## src/rtl/adder_axil_pkg.sv

```systemverilog
// Shared definitions for the two-requester AXI-Lite master in front of the adder slave.
// Holds the FSM state encoding, requester count and the OKAY response code.
package adder_axil_pkg;

  localparam int   NUM_REQ   = 2;
  localparam logic RESP_OKAY = 1'b0;

  typedef enum logic [2:0] {
    IDLE    = 3'd0,
    WR_ADDR = 3'd1,
    WR_RESP = 3'd2,
    RD_ADDR = 3'd3,
    RD_DATA = 3'd4,
    DONE    = 3'd5
  } state_t;

endpackage

```

## src/rtl/rr_arbiter_2.sv

```systemverilog
// Two-way round-robin arbiter: combinational grant from the request vector and a
// registered priority pointer that moves to the other requester when a transaction retires.
module rr_arbiter_2
  import adder_axil_pkg::*;
(
  input  logic               clk,
  input  logic               rst,
  input  logic [NUM_REQ-1:0] req,
  input  logic               update,
  input  logic               last_grant,
  output logic               grant,
  output logic               grant_valid
);

  logic ptr;

  // The pointer's requester wins if it is asking; otherwise the other one gets it.
  always_comb begin
    grant_valid = |req;
    grant       = req[ptr] ? ptr : ~ptr;
  end

  always_ff @(posedge clk or posedge rst) begin
    if (rst) begin
      ptr <= 1'b0;
    end else if (update) begin
      ptr <= ~last_grant;
    end
  end

endmodule

```

## src/rtl/adder_axil_arbiter.sv

```systemverilog
// AXI-Lite master sharing the adder slave between two req/ack command sources.
// One single-beat transaction in flight; every output comes straight from a flop.
module adder_axil_arbiter
  import adder_axil_pkg::*;
#(
  parameter int DATA_WIDTH = 32,
  parameter int ADDR_WIDTH = 8
) (
  input  logic                          m1_axi_aclk,
  input  logic                          m1_axi_areset,
  input  logic [NUM_REQ-1:0]            req,
  input  logic [NUM_REQ-1:0]            req_we,
  input  logic [NUM_REQ*ADDR_WIDTH-1:0] req_addr,
  input  logic [NUM_REQ*DATA_WIDTH-1:0] req_wdata,
  output logic [NUM_REQ-1:0]            ack,
  output logic [DATA_WIDTH-1:0]         rsp_rdata,
  output logic                          rsp_err,
  output logic [ADDR_WIDTH-1:0]         m1_axi_awaddr,
  output logic                          m1_axi_awvalid,
  input  logic                          m1_axi_awready,
  output logic [DATA_WIDTH-1:0]         m1_axi_wdata,
  output logic [DATA_WIDTH/8-1:0]       m1_axi_wstrb,
  output logic                          m1_axi_wvalid,
  input  logic                          m1_axi_wready,
  input  logic                          m1_axi_bresp,
  input  logic                          m1_axi_bvalid,
  output logic                          m1_axi_bready,
  output logic [ADDR_WIDTH-1:0]         m1_axi_araddr,
  output logic                          m1_axi_arvalid,
  input  logic                          m1_axi_arready,
  input  logic [DATA_WIDTH-1:0]         m1_axi_rdata,
  input  logic                          m1_axi_rresp,
  input  logic                          m1_axi_rvalid,
  output logic                          m1_axi_rready
);

  state_t state, state_d;
  logic   grant_q, grant_d;
  logic   arb_grant, arb_any;
  logic   sel_we;
  logic   aw_ok, w_ok;

  logic [ADDR_WIDTH-1:0] sel_addr, awaddr_d, araddr_d;
  logic [DATA_WIDTH-1:0] sel_wdata, wdata_d, rsp_rdata_d;
  logic [NUM_REQ-1:0]    ack_d;
  logic awvalid_d, wvalid_d, bready_d, arvalid_d, rready_d, rsp_err_d;

  rr_arbiter_2 u_arb (
    .clk         (m1_axi_aclk),
    .rst         (m1_axi_areset),
    .req         (req),
    .update      (state == DONE),
    .last_grant  (grant_q),
    .grant       (arb_grant),
    .grant_valid (arb_any)
  );

  assign sel_we    = req_we[arb_grant];
  assign sel_addr  = arb_grant ? req_addr[ADDR_WIDTH +: ADDR_WIDTH] : req_addr[0 +: ADDR_WIDTH];
  assign sel_wdata = arb_grant ? req_wdata[DATA_WIDTH +: DATA_WIDTH] : req_wdata[0 +: DATA_WIDTH];

  // A write channel counts as finished once its valid has been retired by a handshake.
  assign aw_ok = ~m1_axi_awvalid | m1_axi_awready;
  assign w_ok  = ~m1_axi_wvalid  | m1_axi_wready;

  assign m1_axi_wstrb = '1;

  always_comb begin
    state_d     = state;
    grant_d     = grant_q;
    awaddr_d    = m1_axi_awaddr;
    araddr_d    = m1_axi_araddr;
    wdata_d     = m1_axi_wdata;
    awvalid_d   = m1_axi_awvalid;
    wvalid_d    = m1_axi_wvalid;
    bready_d    = m1_axi_bready;
    arvalid_d   = m1_axi_arvalid;
    rready_d    = m1_axi_rready;
    rsp_rdata_d = rsp_rdata;
    rsp_err_d   = rsp_err;
    ack_d       = '0;

    unique case (state)
      IDLE: begin
        if (arb_any) begin
          grant_d = arb_grant;
          if (sel_we) begin
            awaddr_d  = sel_addr;
            wdata_d   = sel_wdata;
            awvalid_d = 1'b1;
            wvalid_d  = 1'b1;
            state_d   = WR_ADDR;
          end else begin
            araddr_d  = sel_addr;
            arvalid_d = 1'b1;
            state_d   = RD_ADDR;
          end
        end
      end
      WR_ADDR: begin
        awvalid_d = m1_axi_awvalid & ~m1_axi_awready;
        wvalid_d  = m1_axi_wvalid  & ~m1_axi_wready;
        if (aw_ok && w_ok) begin
          bready_d = 1'b1;
          state_d  = WR_RESP;
        end
      end
      WR_RESP: begin
        if (m1_axi_bvalid) begin
          bready_d  = 1'b0;
          rsp_err_d = (m1_axi_bresp != RESP_OKAY);
          ack_d     = grant_q ? 2'b10 : 2'b01;
          state_d   = DONE;
        end
      end
      RD_ADDR: begin
        if (m1_axi_arready) begin
          arvalid_d = 1'b0;
          rready_d  = 1'b1;
          state_d   = RD_DATA;
        end
      end
      RD_DATA: begin
        if (m1_axi_rvalid) begin
          rready_d    = 1'b0;
          rsp_rdata_d = m1_axi_rdata;
          rsp_err_d   = (m1_axi_rresp != RESP_OKAY);
          ack_d       = grant_q ? 2'b10 : 2'b01;
          state_d     = DONE;
        end
      end
      // The ack pulse is already on the wire; the arbiter pointer moves this cycle.
      DONE: begin
        state_d = IDLE;
      end
      default: begin
        state_d = IDLE;
      end
    endcase
  end

  always_ff @(posedge m1_axi_aclk or posedge m1_axi_areset) begin
    if (m1_axi_areset) begin
      state          <= IDLE;
      grant_q        <= 1'b0;
      m1_axi_awaddr  <= '0;
      m1_axi_araddr  <= '0;
      m1_axi_wdata   <= '0;
      m1_axi_awvalid <= 1'b0;
      m1_axi_wvalid  <= 1'b0;
      m1_axi_bready  <= 1'b0;
      m1_axi_arvalid <= 1'b0;
      m1_axi_rready  <= 1'b0;
      rsp_rdata      <= '0;
      rsp_err        <= 1'b0;
      ack            <= '0;
    end else begin
      state          <= state_d;
      grant_q        <= grant_d;
      m1_axi_awaddr  <= awaddr_d;
      m1_axi_araddr  <= araddr_d;
      m1_axi_wdata   <= wdata_d;
      m1_axi_awvalid <= awvalid_d;
      m1_axi_wvalid  <= wvalid_d;
      m1_axi_bready  <= bready_d;
      m1_axi_arvalid <= arvalid_d;
      m1_axi_rready  <= rready_d;
      rsp_rdata      <= rsp_rdata_d;
      rsp_err        <= rsp_err_d;
      ack            <= ack_d;
    end
  end

endmodule

```

## config.mk

```make
export PLATFORM = asap7
export DESIGN_NAME = adder_axil_arbiter
export DESIGN_NICKNAME = d
export VERILOG_FILES = /design/src/rtl/adder_axil_pkg.sv /design/src/rtl/rr_arbiter_2.sv /design/src/rtl/adder_axil_arbiter.sv
export SDC_FILE = /design/constraint.sdc
export NUM_CORES = 1
export LEC_CHECK = 0
export ABC_AREA = 1
export BUFFER_PORTS_ARGS = -buffer_cell BUFx2_ASAP7_75t_R
export CELL_PAD_IN_SITES_DETAIL_PLACEMENT = 1
export CELL_PAD_IN_SITES_GLOBAL_PLACEMENT = 2
export CORE_ASPECT_RATIO = 2
export CORE_MARGIN = 2
export CORE_UTILIZATION = 35
export CORNER = WC
export CTS_BUF_LIST = BUFx4_ASAP7_75t_R
export CTS_CLUSTER_DIAMETER = 30
export DETAILED_ROUTE_END_ITERATION = 6
export GPL_TIMING_DRIVEN = 0
export PLACE_DENSITY_LB_ADDON = 0.08
export SETUP_SLACK_MARGIN = 20.0
export SLEW_MARGIN = 20
export SYNTH_ARGS = -nofsm -noshare
export SYNTH_HDL_FRONTEND = slang
export SYNTH_SLANG_ARGS = --single-unit
```

## constraint.sdc

```tcl
# times in ps, capacitances in fF
create_clock -name m1_axi_aclk -period 780 [get_ports m1_axi_aclk]
set_input_delay 39 -clock m1_axi_aclk [delete_from_list [all_inputs] [get_ports m1_axi_aclk]]
set_output_delay 39 -clock m1_axi_aclk [all_outputs]
set_load 3 [all_outputs]
```

* Word level (Yosys, flattened, before mapping)
Cells that the tools add are included.
** Word-level totals
- Input port bits :: 125
- Logic and storage cells :: 92
- Output and inout bits :: 92
- Flip-flop bits (word level) :: 93
** Operators by class
- Bitwise gates (word level) :: 11
- Equal/unequal tests :: 12
- $lt $le $gt $ge :: 2
- Reduce and logical (&&, ||, !) cells :: 18
- Multiplexer cells :: 35
** Operator list (number)
- 2-to-1 mux 32 bit :: 1
- AND reduction 3 bit :: 6
- 2-to-1 mux 1 bit :: 16
- 2-to-1 mux 3 bit :: 5
- one-hot mux 3 bit (5 select lines) :: 1
- inequality test 2 bit, second input constant :: 7
- one-hot mux 1 bit (2 select lines) :: 6
- nonzero test 2 bit :: 5
- 2-to-1 mux 2 bit :: 4
- 2-to-1 mux 8 bit :: 1
- NOT 1 bit :: 7
- == test 3 x 2 -> 1 bit, second input constant :: 2
- == test 3 bit, second input constant :: 2
- AND reduction 5 bit :: 1
- less-than comparator 1 x 2 -> 1 bit, second input constant :: 2
- one-hot mux 2 bit (2 select lines) :: 1
- AND reduction 2 bit :: 2
- AND reduction 4 bit :: 1
- == test 3 x 1 -> 1 bit, second input constant :: 1
- zero test 3 bit :: 1
- AND 1 bit :: 2
- bitwise OR 1 bit :: 2
- OR reduction 2 bit :: 1
- logical AND 1 bit :: 1

* Longest topological paths before layout
Gate-level depths: netlist (run 1).
- Depth in word-level cells :: 8
- Gate-level depth with buffers :: 9
- Mapped depth without buffers :: 8

* Cells and area by module
Synthesis (run 1) repeated with hierarchy kept, for this count alone.
** Second synthesis, totals
- Cell total of the unflattened synthesis :: 541
- Area, all modules :: 74.577 µm²
** By module, submodules not included
- adder_axil_arbiter :: seq. area each 34.875 µm², cells an instance 528, area an instance 73.104 µm², instances 1
- rr_arbiter_2 :: seq. area each 0.379 µm², cells an instance 13, area an instance 1.473 µm², instances 1

* Worst setup path before layout (run 1)
Ideal clock, no wire load.
- Path kind :: register to register
- Start :: register state[0]
- End :: register m1_axi_awaddr[0]
- Clock period less this slack :: 431.9 ps
- Library setup time :: 37.6 ps
- Cell stages (with the launch flop) :: 9
- Path slack :: 348.1 ps
- Path buffers :: 1
- Data required time :: 742.4 ps
- Data arrival time :: 394.3 ps
- Cells stage by stage :: DFFASRHQNx1 > NAND2x2 > NOR2x2 > INVx2 > NOR2x1 > NAND2x2 > BUFx12f > NAND2x2 > OAI21x1
** Between the ends
- Longest elaborated chain between the ends :: 2
** Ends and longest elaborated chain
- from (decl) :: RTL line adder_axil_arbiter.sv:37 : state_t state, state_d;
- from (signal assigned) :: RTL line adder_axil_arbiter.sv:158 : state <= state_d;
- zero test 3 bit :: RTL line adder_axil_arbiter.sv:83 : unique case (state)
- AND reduction 3 bit (no source line)
- to (signal assigned) :: RTL line adder_axil_arbiter.sv:160 : m1_axi_awaddr <= awaddr_d;
- to (decl) :: RTL line adder_axil_arbiter.sv:18 : output logic [ADDR_WIDTH-1:0] m1_axi_awaddr,
Every way passes these cells.
A chain may end at the register's enable or synchronous reset.

* Worst setup path in the final report (run 1)
- Start :: register state[0]
- End :: register m1_axi_wdata[16]
** Between the ends
- Longest elaborated chain between the ends :: 2
** Ends and longest elaborated chain
- zero test 3 bit :: RTL line adder_axil_arbiter.sv:83
- AND reduction 3 bit (no source line)
- to (signal assigned) :: RTL line adder_axil_arbiter.sv:162 : m1_axi_wdata <= wdata_d;
- to (decl) :: RTL line adder_axil_arbiter.sv:21 : output logic [DATA_WIDTH-1:0] m1_axi_wdata,
Every way passes these cells.

==> metrics.yaml, run 1 <==
hold_violations: 0
drcViolationCount: 0
grt_max_degree: 30
drt_iter0_markers: 77
core_area_sq_um: 212.8
async_reset_ff_frac: 1.000
crit_path_start_kind: "register"
synth_compound_area_frac: 0.2616
dpl_cell_area_sq_um: 101.5
path_class: "register to register"
layout_min_cycle_time_ps: 471.9
ctsResizeCount: 0
synth_comb_area_leader: "compound AO/OA/AOI/OAI gates"
hold_path_class: "input pin to register"
pwr_density_cell_nw_per_um2: 5837
slew_headroom: 0.5148
cts-root-buf: "BUFx4"
first_pass_iters: 4
netlist_area_sq_um: 76.46
cts_tree: "done"
yosys.area.top_type: "DFFASRHQNx1"
io_buffers: 211
ys_seq_elements: 93
dp_hpwl_um: 1910
cts_made_buffers: 9
netlist-cell-type-count: 25
synthXorXnorAreaFrac: 0
tightest_slew_ps: 155.3
grt_pass1_wl_um: 3721
vias: 6514
setup-tns-final_ps: 0
grt_pass1_vias: 6830
cts_num_sinks: 93
vdd_drop_max_mv: 2.906
drive_gt1_frac: 0.4770
gr-usage-all-layers: 0.08217
rsz0062_at_grt: "false"
netlist_top_cells_count: "INVx1, DFFASRHQNx1, OAI21x1, AO21x1, NAND2x2"
wire_per_inst_um: 2.057
die_h_um: 24.90
p_leak_nw: 1127
die_area_sq_um: 359.9
hold_buffers: 163
skew_ps: 7.049
cap_viol_max_count: 0
cp.required_ps: 848
whs_ps: 10.41
slew_violations: 0
final_area_sq_um: 114.7
initial_utilization: 0.3594
synth_most_common_cell: "INVx1"
critPathMaxFanout: 10
timing.fmax_ghz: 2.119
status: "finished clean"
cts_max_level: 3
area_growth_pct: 50.08
netlist_top_cells_area: "DFFASRHQNx1, OAI21x1, AO21x1"
drtAntennaViolNets: 0
clkLatencyLatePin_ps: 98
synth_cells: 534
diodes: 0
post-route-period-util: 0.6050
place_congestion: 0.5532
synth.top_cell.area_share: 0.4611
endpoint_kind: "register"
avgSynthCellArea_sq_um: 0.1432
clockBufferDepth: 2
postCtsSetupRepairBufs: 0
io_pins: 217
clk_pin_slew_ps: 41
synth_warnings: 1
grt-ovfl-total: 0
vias_per_cell: 5.553
layout.nets: 1143
synthSimpleGateAreaFrac: 0.1695
ys_seq_area_frac: 0.4611
crit_arrival_ps: 540
drt-total-wl_um: 2413
synth_fa_ha_area_frac: 0
synthFlopType: "DFFASRHQNx1"
setup_violations: 0
die_width_um: 14.45
rows: 76
## critical path, cell delays in order (launching register included)
cell,delay [ps]
DFFASRHQNx1,131
NAND2x2,54
NOR2x2,32
INVx2,21
NOR2x1,34
NAND2x2,74
BUFx12f,57
NAND2x2,18
OAI21x1,13
## where the power goes
part | switching, mW | internal [mW]
combinational | 0.241 | 0.167
clock | 0.0359 | 0.0225
sequential | 0.0197 | 0.183
## cell usage in the layout, fill, tap and decap left out, types with 2 or more instances in the layout
cell type    synthesis  routed
BUFx2               28     402
TIEHIx1              1      97
INVx1               97      96
DFFASRHQNx1         93      93
OAI21x1             87      87
AO21x1              77      77
NAND2x2             46      46
AND3x1              36      36
AOI21x1             22      22
BUFx4                0      12
NOR2x1              11      11
NAND2x1              6       6
NAND3x1              6       6
BUFx12f              4       4
OA21x2               4       4
INVx2                2       3
BUFx4f               3       3
BUFx16f              0       3
BUFx3                2       2
AND2x2               2       2
## worst paths after layout
kind | start | to | cells past startpoint | slack (ps)
setup / recovery | state[0] | m1_axi_wdata[16] | 8 | 308
hold / removal | m1_axi_rvalid | state[2] | 4 | 10
setup reg to reg | state[0] | m1_axi_wdata[16] | 8 | 308
hold reg to reg | m1_axi_bready | m1_axi_bready | 1 | 85
max in group asynchronous | m1_axi_areset | m1_axi_araddr[2] | 6 | 667
min in group asynchronous | m1_axi_areset | rsp_rdata[3] | 5 | 27
## kinds of logic after synthesis
group / count (synthesis)
buffers and inverters: 138
other: 1
AO/OA/AOI/OAI: 191
AND/OR/NAND/NOR: 111
flip-flops: 93
## cell type report
type / count / area [sq um]
tie cells: 97 / 4.243
inverters: 100 / 4.476
well taps: 152 / 4.432
fillers: 1619 / 98.01
plain buffers: 38 / 3.762
repair buffers: 377 / 28.23
flip-flops and latches: 93 / 35.25
clock inverters: 2 / 0.1604
clock buffers: 12 / 1.225
multi-input cells: 302 / 32.97
## through the flow
step / setup WS [ps] / power [mW] / util / std cells
finish: 308.1 / 0.6698 / 0.5393 / 1173
floorplan: 307.1 / 0.4943 / - / 630
global route: 288.1 / 0.7013 / 0.5393 / 1173
global placement: 135.7 / 0.5897 / 0.4722 / 993
CTS: 305.7 / 0.6774 / 0.5393 / 1173
detailed placement: 314.5 / 0.5954 / 0.4770 / 996
## flip-flops by register name, summed over array words and instances (netlist names)
| name | cells |
|---|---|
| ack | 2 |
| grant_q | 1 |
| m1_axi_araddr | 8 |
| m1_axi_arvalid | 1 |
| m1_axi_awaddr | 8 |
| m1_axi_awvalid | 1 |
| m1_axi_bready | 1 |
| m1_axi_rready | 1 |
| m1_axi_wdata | 32 |
| m1_axi_wvalid | 1 |
| rsp_err | 1 |
| rsp_rdata | 32 |
| state | 3 |
| u_arb.ptr | 1 |
## metal layers
| metal | global-route usage | up-vias | routed length [um] | part of all wire |
|---|---|---|---|---|
| M2 | 0.1470 | 3470 | 792 | 0.33 |
| M7 | 0 | - | 0 | 0 |
| M1 | - | 2571 | - | - |
| M3 | 0.1743 | 362 | 1199 | 0.50 |
| M6 | 0 | 0 | 0 | 0 |
| M4 | 0.04966 | 107 | 294 | 0.12 |
| M5 | 0.03070 | 4 | 126 | 0.052 |
(Power assumes the default switching activity.)
==> inputs of run 2 (changes only) <==
--- a/config.mk
+++ b/config.mk
@@ -5,13 +5,13 @@
 export SDC_FILE = /design/constraint.sdc
 export NUM_CORES = 1
 export LEC_CHECK = 0
-export ABC_AREA = 1
+export ABC_AREA = 0
 export BUFFER_PORTS_ARGS = -buffer_cell BUFx2_ASAP7_75t_R
 export CELL_PAD_IN_SITES_DETAIL_PLACEMENT = 1
 export CELL_PAD_IN_SITES_GLOBAL_PLACEMENT = 2
 export CORE_ASPECT_RATIO = 2
 export CORE_MARGIN = 2
-export CORE_UTILIZATION = 35
+export CORE_UTILIZATION = 32
 export CORNER = WC
 export CTS_BUF_LIST = BUFx4_ASAP7_75t_R
 export CTS_CLUSTER_DIAMETER = 30
==> constraint.sdc (replaced) <==
# times in ps, capacitances in fF
create_clock -name m1_axi_aclk -period 470 [get_ports m1_axi_aclk]
set_input_delay 23.5 -clock m1_axi_aclk [delete_from_list [all_inputs] [get_ports m1_axi_aclk]]
set_output_delay 23.5 -clock m1_axi_aclk [all_outputs]
set_load 3 [all_outputs]
==> metrics.yaml, run 2 <==
cp.required_ps: 541  # was 848 ps
tightest_slew_ps: 184.7  # was 155.3 ps
critPathMaxFanout: 10  # unchanged
dp_hpwl_um: 1824  # was 1910 um
reg_top3: "m1_axi_wdata (32), rsp_rdata (32)"  # unchanged
critical_path.cell_chain: "BUFx2 > AND3x1 > BUFx6f > NAND2x1 > BUFx2 > OA21x2 > BUFx2"  # was NAND2x2 > NOR2x2 > INVx2 > NOR2x1 > NAND2x2 > BUFx12f > NAND2x2 > OAI21x1
rows: 77  # was 76
first_pass_iters: 4  # unchanged
final_common_cell: "BUFx2"  # unchanged
post-route-period-util: 0.9218  # was 0.6050
p_leak_nw: 1076  # was 1127 nW
cp_num_buf_inv: 4  # was 2
synth.top_cell.area_share: 0.5001  # was 0.4611
die_area_sq_um: 362.2  # was 359.9 sq um
drcViolationCount: 0  # unchanged
skew_ps: 6.309  # was 7.049 ps
wire_per_inst_um: 2.003  # was 2.057 um
slew_violations: 0  # unchanged
fillerInstances: 1677  # was 1619
place_congestion: 0.5542  # was 0.5532
cts_tree: "done"  # unchanged
synth_comb_area_leader: "compound AO/OA/AOI/OAI gates"  # unchanged
vias_per_cell: 5.497  # was 5.553
layout_common_cells: "BUFx2, INVx1, TIEHIx1"  # was BUFx2, TIEHIx1, INVx1
p_total_mw: 1.146  # was 0.6698 mW
io_pins: 217  # unchanged
drt-total-wl_um: 2400  # was 2413 um
dpl_cell_area_sq_um: 95.27  # was 101.5 sq um
grt_pass1_vias: 6710  # was 6830
netlist_area_sq_um: 70.49  # was 76.46 sq um
final_area_sq_um: 111.1  # was 114.7 sq um
clk_pin_slew_ps: 40  # was 41 ps
core_area_sq_um: 216.7  # was 212.8 sq um
drtAntennaViolNets: 0  # unchanged
synthXorXnorAreaFrac: 0  # unchanged
gr-usage-all-layers: 0.07868  # was 0.08217
cts_made_buffers: 9  # unchanged
slew_headroom: 0.4227  # was 0.5148
fin_cells: 1198  # was 1173
dp.cells: 986  # was 996
ys_seq_elements: 93  # unchanged
layout_min_cycle_time_ps: 433.3  # was 471.9 ps
area_growth_pct: 57.60  # was 50.08%
diodes: 0  # unchanged
die_h_um: 24.99  # was 24.90 um
final_util: 0.5128  # was 0.5393
die_width_um: 14.50  # was 14.45 um
synth_compound_area_frac: 0.2416  # was 0.2616
ys_seq_area_frac: 0.5001  # was 0.4611
pwr_density_cell_nw_per_um2: 10310  # was 5837 nW/um^2
netlist-cell-type-count: 30  # was 25
hold_path_class: "input pin to register"  # unchanged
drt_iter0_markers: 94  # was 77
crit_path_start_kind: "register"  # unchanged
post-place-ws_ps: 11.67  # was 314.5 ps
setup-tns-final_ps: 0  # unchanged
whs_ps: 11.99  # was 10.41 ps
grt-ovfl-total: 0  # unchanged
cts-root-buf: "BUFx4"  # unchanged
grt_max_degree: 39  # was 30
crit_arrival_ps: 504  # was 540 ps
fin_ws_ps: 36.73  # was 308.1 ps
path_class: "register to register"  # unchanged
yosys.area.top_type: "DFFASRHQNx1"  # unchanged
drive_gt1_frac: 0.5383  # was 0.4770
vias: 6585  # was 6514
crit_top_cell: "BUFx2"  # was NAND2x2
vdd_drop_max_mv: 3.582  # was 2.906 mV
clockBufferDepth: 2  # unchanged
crit_path_top_delay_cell: "DFFASRHQNx1"  # unchanged
synth_fa_ha_area_frac: 0  # unchanged
cts_max_level: 3  # unchanged
synthFlopType: "DFFASRHQNx1"  # unchanged
synth_cells: 523  # was 534
setup_violations: 0  # unchanged
grt_pass1_wl_um: 3615  # was 3721 um
synth_warnings: 1  # unchanged
rsz0062_at_grt: "false"  # unchanged
avgSynthCellArea_sq_um: 0.1348  # was 0.1432 sq um
slowest_delay_ps: 113  # was 131 ps
netlist_top_cells_count: "INVx1, DFFASRHQNx1, OA21x2, AO21x1, NAND2x1"  # was INVx1, DFFASRHQNx1, OAI21x1, AO21x1, NAND2x2
critical_path.top_delay_family: "buffers and inverters"  # was simple AND/OR/NAND/NOR gates
cts_num_sinks: 93  # unchanged
hold_violations: 0  # unchanged
async_reset_ff_frac: 1.000  # unchanged
cap_viol_max_count: 0  # unchanged
status: "finished clean"  # unchanged
layout.nets: 1164  # was 1143
timing.fmax_ghz: 2.308  # was 2.119 GHz
endpoint_kind: "register"  # unchanged
io_buffers: 211  # unchanged
initial_utilization: 0.3253  # was 0.3594
synth_most_common_cell: "INVx1"  # unchanged
netlist_top_cells_area: "DFFASRHQNx1, OA21x2, AO21x1"  # was DFFASRHQNx1, OAI21x1, AO21x1
clkLatencyLatePin_ps: 98  # about the same
synthSimpleGateAreaFrac: 0.1427  # was 0.1695
==> run 2: timing repair <==
action,CTS,global route
pin swaps,1,0
resized for setup,0,0
hold buffers,168,25
hold endpoints to repair,140,27
setup endpoints to repair,38,1
setup buffers,4,0
==> run 2: kinds of logic after synthesis <==
kind of cell	Yosys count
compound gates	175
buf+inv	142
flops	93
other cells	1
simple gates	112
==> run 2: tightest hold or removal path, delay by kind of cell <==
kind | cells | cell delay (ps)
AOI/OAI and AO/OA | 1 | 45
and+or+nand+nor | 1 | 33
buffers and inverters | 1 | 35
==> run 2: area by class of cell <==
type / count / area [sq um] / share of cell area
Buffer: 38 / 3.455 / 0.03110
Clock buffer: 9 / 0.9185 / 0.008268
Inverter: 103 / 4.622 / 0.04160
Multi-Input combinational cell: 287 / 27.09 / 0.2438
Timing Repair Buffer: 410 / 30.53 / 0.2748
Tap cell: 154 / 4.491 / 0.04042
Tie cell: 97 / 4.243 / 0.03819
Clock inverter: 7 / 0.4957 / 0.004462
Sequential cell: 93 / 35.25 / 0.3173
==> run 2: where the power goes <==
group          switching [mW]  internal (mW)  total (mW)
logic                   0.330          0.348       0.679
registers              0.0495          0.322       0.372
clock network          0.0638         0.0314      0.0952
total                   0.443          0.701        1.15
==> run 2: final timing paths <==
path / from / to / slack (ps) / depth (start not counted)
hold / removal: m1_axi_rvalid / ack[0] / 12 / 3
hold reg to reg: m1_axi_arvalid / m1_axi_arvalid / 82 / 1
min in group asynchronous: m1_axi_areset / rsp_rdata[21] / 13 / 5
setup / recovery: state[0] / rsp_rdata[29] / 37 / 7
setup reg to reg: state[0] / rsp_rdata[29] / 37 / 7
max in group asynchronous: m1_axi_areset / rsp_rdata[10] / 361 / 6
==> run 2: metal layers <==
| layer | share of wire | global-route usage | wire, um |
|---|---|---|---|
| M4 | 0.13 | 0.05517 | 308 |
| M6 | 0 | 0 | 0 |
| M7 | 0 | 0 | 0 |
| M3 | 0.49 | 0.1645 | 1175 |
| M2 | 0.32 | 0.1351 | 768 |
| M5 | 0.061 | 0.03061 | 147 |
==> inputs of run 3 (changes only) <==
--- a/config.mk
+++ b/config.mk
@@ -11,7 +11,7 @@
 export CELL_PAD_IN_SITES_GLOBAL_PLACEMENT = 2
 export CORE_ASPECT_RATIO = 2
 export CORE_MARGIN = 2
-export CORE_UTILIZATION = 32
+export CORE_UTILIZATION = 31
 export CORNER = WC
 export CTS_BUF_LIST = BUFx4_ASAP7_75t_R
 export CTS_CLUSTER_DIAMETER = 30
@@ -22,4 +22,6 @@
 export SLEW_MARGIN = 20
 export SYNTH_ARGS = -nofsm -noshare
 export SYNTH_HDL_FRONTEND = slang
+export SYNTH_HIERARCHICAL = 1
+export SYNTH_MINIMUM_KEEP_SIZE = 0
 export SYNTH_SLANG_ARGS = --single-unit
==> metrics.yaml, run 3 <==
status: "finished clean"  # unchanged
cts_made_buffers: 9  # unchanged
rows: 78  # was 77
crit_arrival_ps: 532  # was 504 ps
grt_max_degree: 38  # was 39
async_reset_ff_frac: 1.000  # unchanged
drt-total-wl_um: 2622  # was 2400 um
drcViolationCount: 0  # unchanged
cts_tree: "done"  # unchanged
netlist_top_cells_count: "INVx1, DFFASRHQNx1, NAND2x1, OA21x2, AOI21x1"  # was INVx1, DFFASRHQNx1, OA21x2, AO21x1, NAND2x1
layout_min_cycle_time_ps: 463.1  # was 433.3 ps
slew_headroom: 0.7067  # was 0.4227
synthFlopType: "DFFASRHQNx1"  # unchanged
synth_warnings: 33  # was 1
drtAntennaViolNets: 0  # unchanged
dp.cells: 991  # was 986
tightest_slew_ps: 93.86  # was 184.7 ps
diodes: 0  # unchanged
netlist-cell-type-count: 26  # was 30
cts_max_level: 3  # unchanged
grt_pass1_vias: 6857  # was 6710
synth_compound_area_frac: 0.2273  # was 0.2416
reg2reg_to: "m1_axi_araddr[0]"  # was rsp_rdata[29]
synthSimpleGateAreaFrac: 0.1497  # was 0.1427
final_area_sq_um: 116.3  # was 111.1 sq um
drive_gt1_frac: 0.5668  # was 0.5383
clk_pin_slew_ps: 42  # was 40 ps
synth_cells: 526  # was 523
p_leak_nw: 1162  # was 1076 nW
endpoint: "m1_axi_araddr[0]"  # was rsp_rdata[29]
layout.nets: 1221  # was 1164
dpl_cell_area_sq_um: 95.48  # was 95.27 sq um
hold_violations: 0  # unchanged
reg2reg_from: "u_arb/ptr"  # was state[0]
ys_seq_elements: 93  # unchanged
hold_path_class: "input pin to register"  # unchanged
netlist_area_sq_um: 70.63  # was 70.49 sq um
post-place-ws_ps: -29.79  # was 11.67 ps
final_common_cell: "BUFx2"  # unchanged
worstRegToRegCells: 11  # was 7
setup-tns-final_ps: 0  # unchanged
setup_violations: 0  # unchanged
area_growth_pct: 64.68  # was 57.60%
cts_num_sinks: 93  # unchanged
cp.required_ps: 539  # was 541 ps
wire_per_inst_um: 2.086  # was 2.003 um
first_pass_iters: 4  # unchanged
reg_top3: "m1_axi_wdata (32), rsp_rdata (32)"  # unchanged
fin_ws_ps: 6.898  # was 36.73 ps
path_class: "register to register"  # unchanged
avgSynthCellArea_sq_um: 0.1343  # was 0.1348 sq um
route.m3.wl_um: 1328  # was 1175 um
synthXorXnorAreaFrac: 0  # unchanged
slew_violations: 0  # unchanged
yosys.area.top_type: "DFFASRHQNx1"  # unchanged
vias_per_cell: 5.426  # was 5.497
initial_utilization: 0.3169  # was 0.3253
fin_cells: 1257  # was 1198
layout_common_cells: "BUFx2, INVx1, TIEHIx1"  # unchanged
vdd_drop_max_mv: 3.792  # was 3.582 mV
dp_hpwl_um: 1851  # was 1824 um
clkLatencyLatePin_ps: 98  # about the same
grt_pass1_wl_um: 3796  # was 3615 um
synth.top_cell.area_share: 0.4992  # was 0.5001
p_total_mw: 1.084  # was 1.146 mW
skew_ps: 6.834  # was 6.309 ps
multi_input_area_sq_um: 27.05  # was 27.09 sq um
cts-root-buf: "BUFx4"  # unchanged
post-route-period-util: 0.9853  # was 0.9218
die_h_um: 25.34  # was 24.99 um
vias: 6821  # was 6585
rsz0062_at_grt: "true"  # was false
fillerInstances: 1767  # was 1677
startpoint: "u_arb/ptr"  # was state[0]
cap_viol_max_count: 0  # unchanged
synth_fa_ha_area_frac: 0  # unchanged
pwr_density_cell_nw_per_um2: 9321  # was 10310 nW/um^2
endpoint_kind: "register"  # unchanged
io_buffers: 212  # was 211
synth_comb_area_leader: "compound AO/OA/AOI/OAI gates"  # unchanged
io_pins: 217  # unchanged
wl_m4_um: 332  # was 308 um
timing.fmax_ghz: 2.159  # was 2.308 GHz
gr-usage-all-layers: 0.08099  # was 0.07868
crit_path_start_kind: "register"  # unchanged
seqCellArea_sq_um: 35.25  # unchanged
place_congestion: 0.5449  # was 0.5542
ys_seq_area_frac: 0.4992  # was 0.5001
reg2reg_slack_ps: 7  # was 37 ps
die_width_um: 14.67  # was 14.50 um
netlist_top_cells_area: "DFFASRHQNx1, NAND2x1, INVx1"  # was DFFASRHQNx1, OA21x2, AO21x1
die_area_sq_um: 371.8  # was 362.2 sq um
synth_most_common_cell: "INVx1"  # unchanged
wl_m2_um: 845  # was 768 um
grt-ovfl-total: 0  # unchanged
drt_iter0_markers: 90  # was 94
core_area_sq_um: 222.9  # was 216.7 sq um
clockBufferDepth: 2  # unchanged
critPathMaxFanout: 5  # was 10
[run 3: timing repair]
item / 4_1_cts / 5_1_grt
pin swaps: 4 / 2
setup endpoints to repair: 50 / 50
endpoints found under the hold margin: 120 / 34
cloned: 0 / 1
setup buffers: 10 / 2
hold buffers: 200 / 37
resized for setup: 19 / 5
[run 3: routing by layer]
metal / share of wire / vias up / track usage
M2: 0.32 / 3639 / 0.1452
M3: 0.51 / 417 / 0.1705
M1: - / 2663 / -
M5: 0.044 / 3 / 0.02694
M6: 0.00038 / 0 / 0
M4: 0.13 / 99 / 0.05265
M7: 0 / - / 0
[run 3: power by group]
part           internal (mW)  leakage [nW]  total, mW  switching, mW
sequential             0.318           250      0.380         0.0613
clock                 0.0359          23.1     0.0974         0.0615
combinational          0.286           889      0.607          0.320
[run 3: worst min path at each step]
stage               depth (start not counted)             to  slack [ps]              from
finish                                      5  m1_axi_rready           7    m1_axi_arready
global route                                4  rsp_rdata[18]       0.006  m1_axi_rdata[18]
CTS                                         4   rsp_rdata[3]        0.02   m1_axi_rdata[3]
detailed placement                          2      u_arb/ptr          39     m1_axi_areset
global placement                            2      u_arb/ptr          33     m1_axi_areset
floorplan                                   1      u_arb/ptr           1     m1_axi_areset
[run 3: critical path: stages (launching register included)]
cell and delay, ps:
DFFASRHQNx1 99, INVx3 23, NAND2x2 18, OAI21x1 19, BUFx6f 29, AND2x4 26, AO21x1 41, OR4x1 62
BUFx6f 35, BUFx12f 30, NAND2x2 14, OA21x2 34
[run 3: metrics by stage]
stage / hold WS [ps] / util
6_report: 7.249 / 0.5218
5_1_grt: 0.006259 / 0.5218
4_1_cts: 0.02248 / 0.5082
3_5_place_dp: 39.38 / 0.4284
3_3_place_gp: 32.66 / 0.4253
2_1_floorplan: 1.408 / -
[run 3: logic make-up (layout without fill, tap and decap cells)]
kind of cell           after synthesis  in the layout
DFF                                 93             93
buffers and inverters              165            645
AOI/OAI and AO/OA                  148            148
and+or+nand+nor                    118            118
other                                2             97
[run 3: area by class of cell]
type                            instances  share of cell area
Buffer                                 34             0.02708
Clock buffer                           11            0.009653
Clock inverter                          5            0.003009
Inverter                              131             0.05002
Multi-Input combinational cell        266              0.2325
Sequential cell                        93              0.3031
Tap cell                              156             0.03911
Tie cell                               97             0.03648
Timing Repair Buffer                  464              0.2990
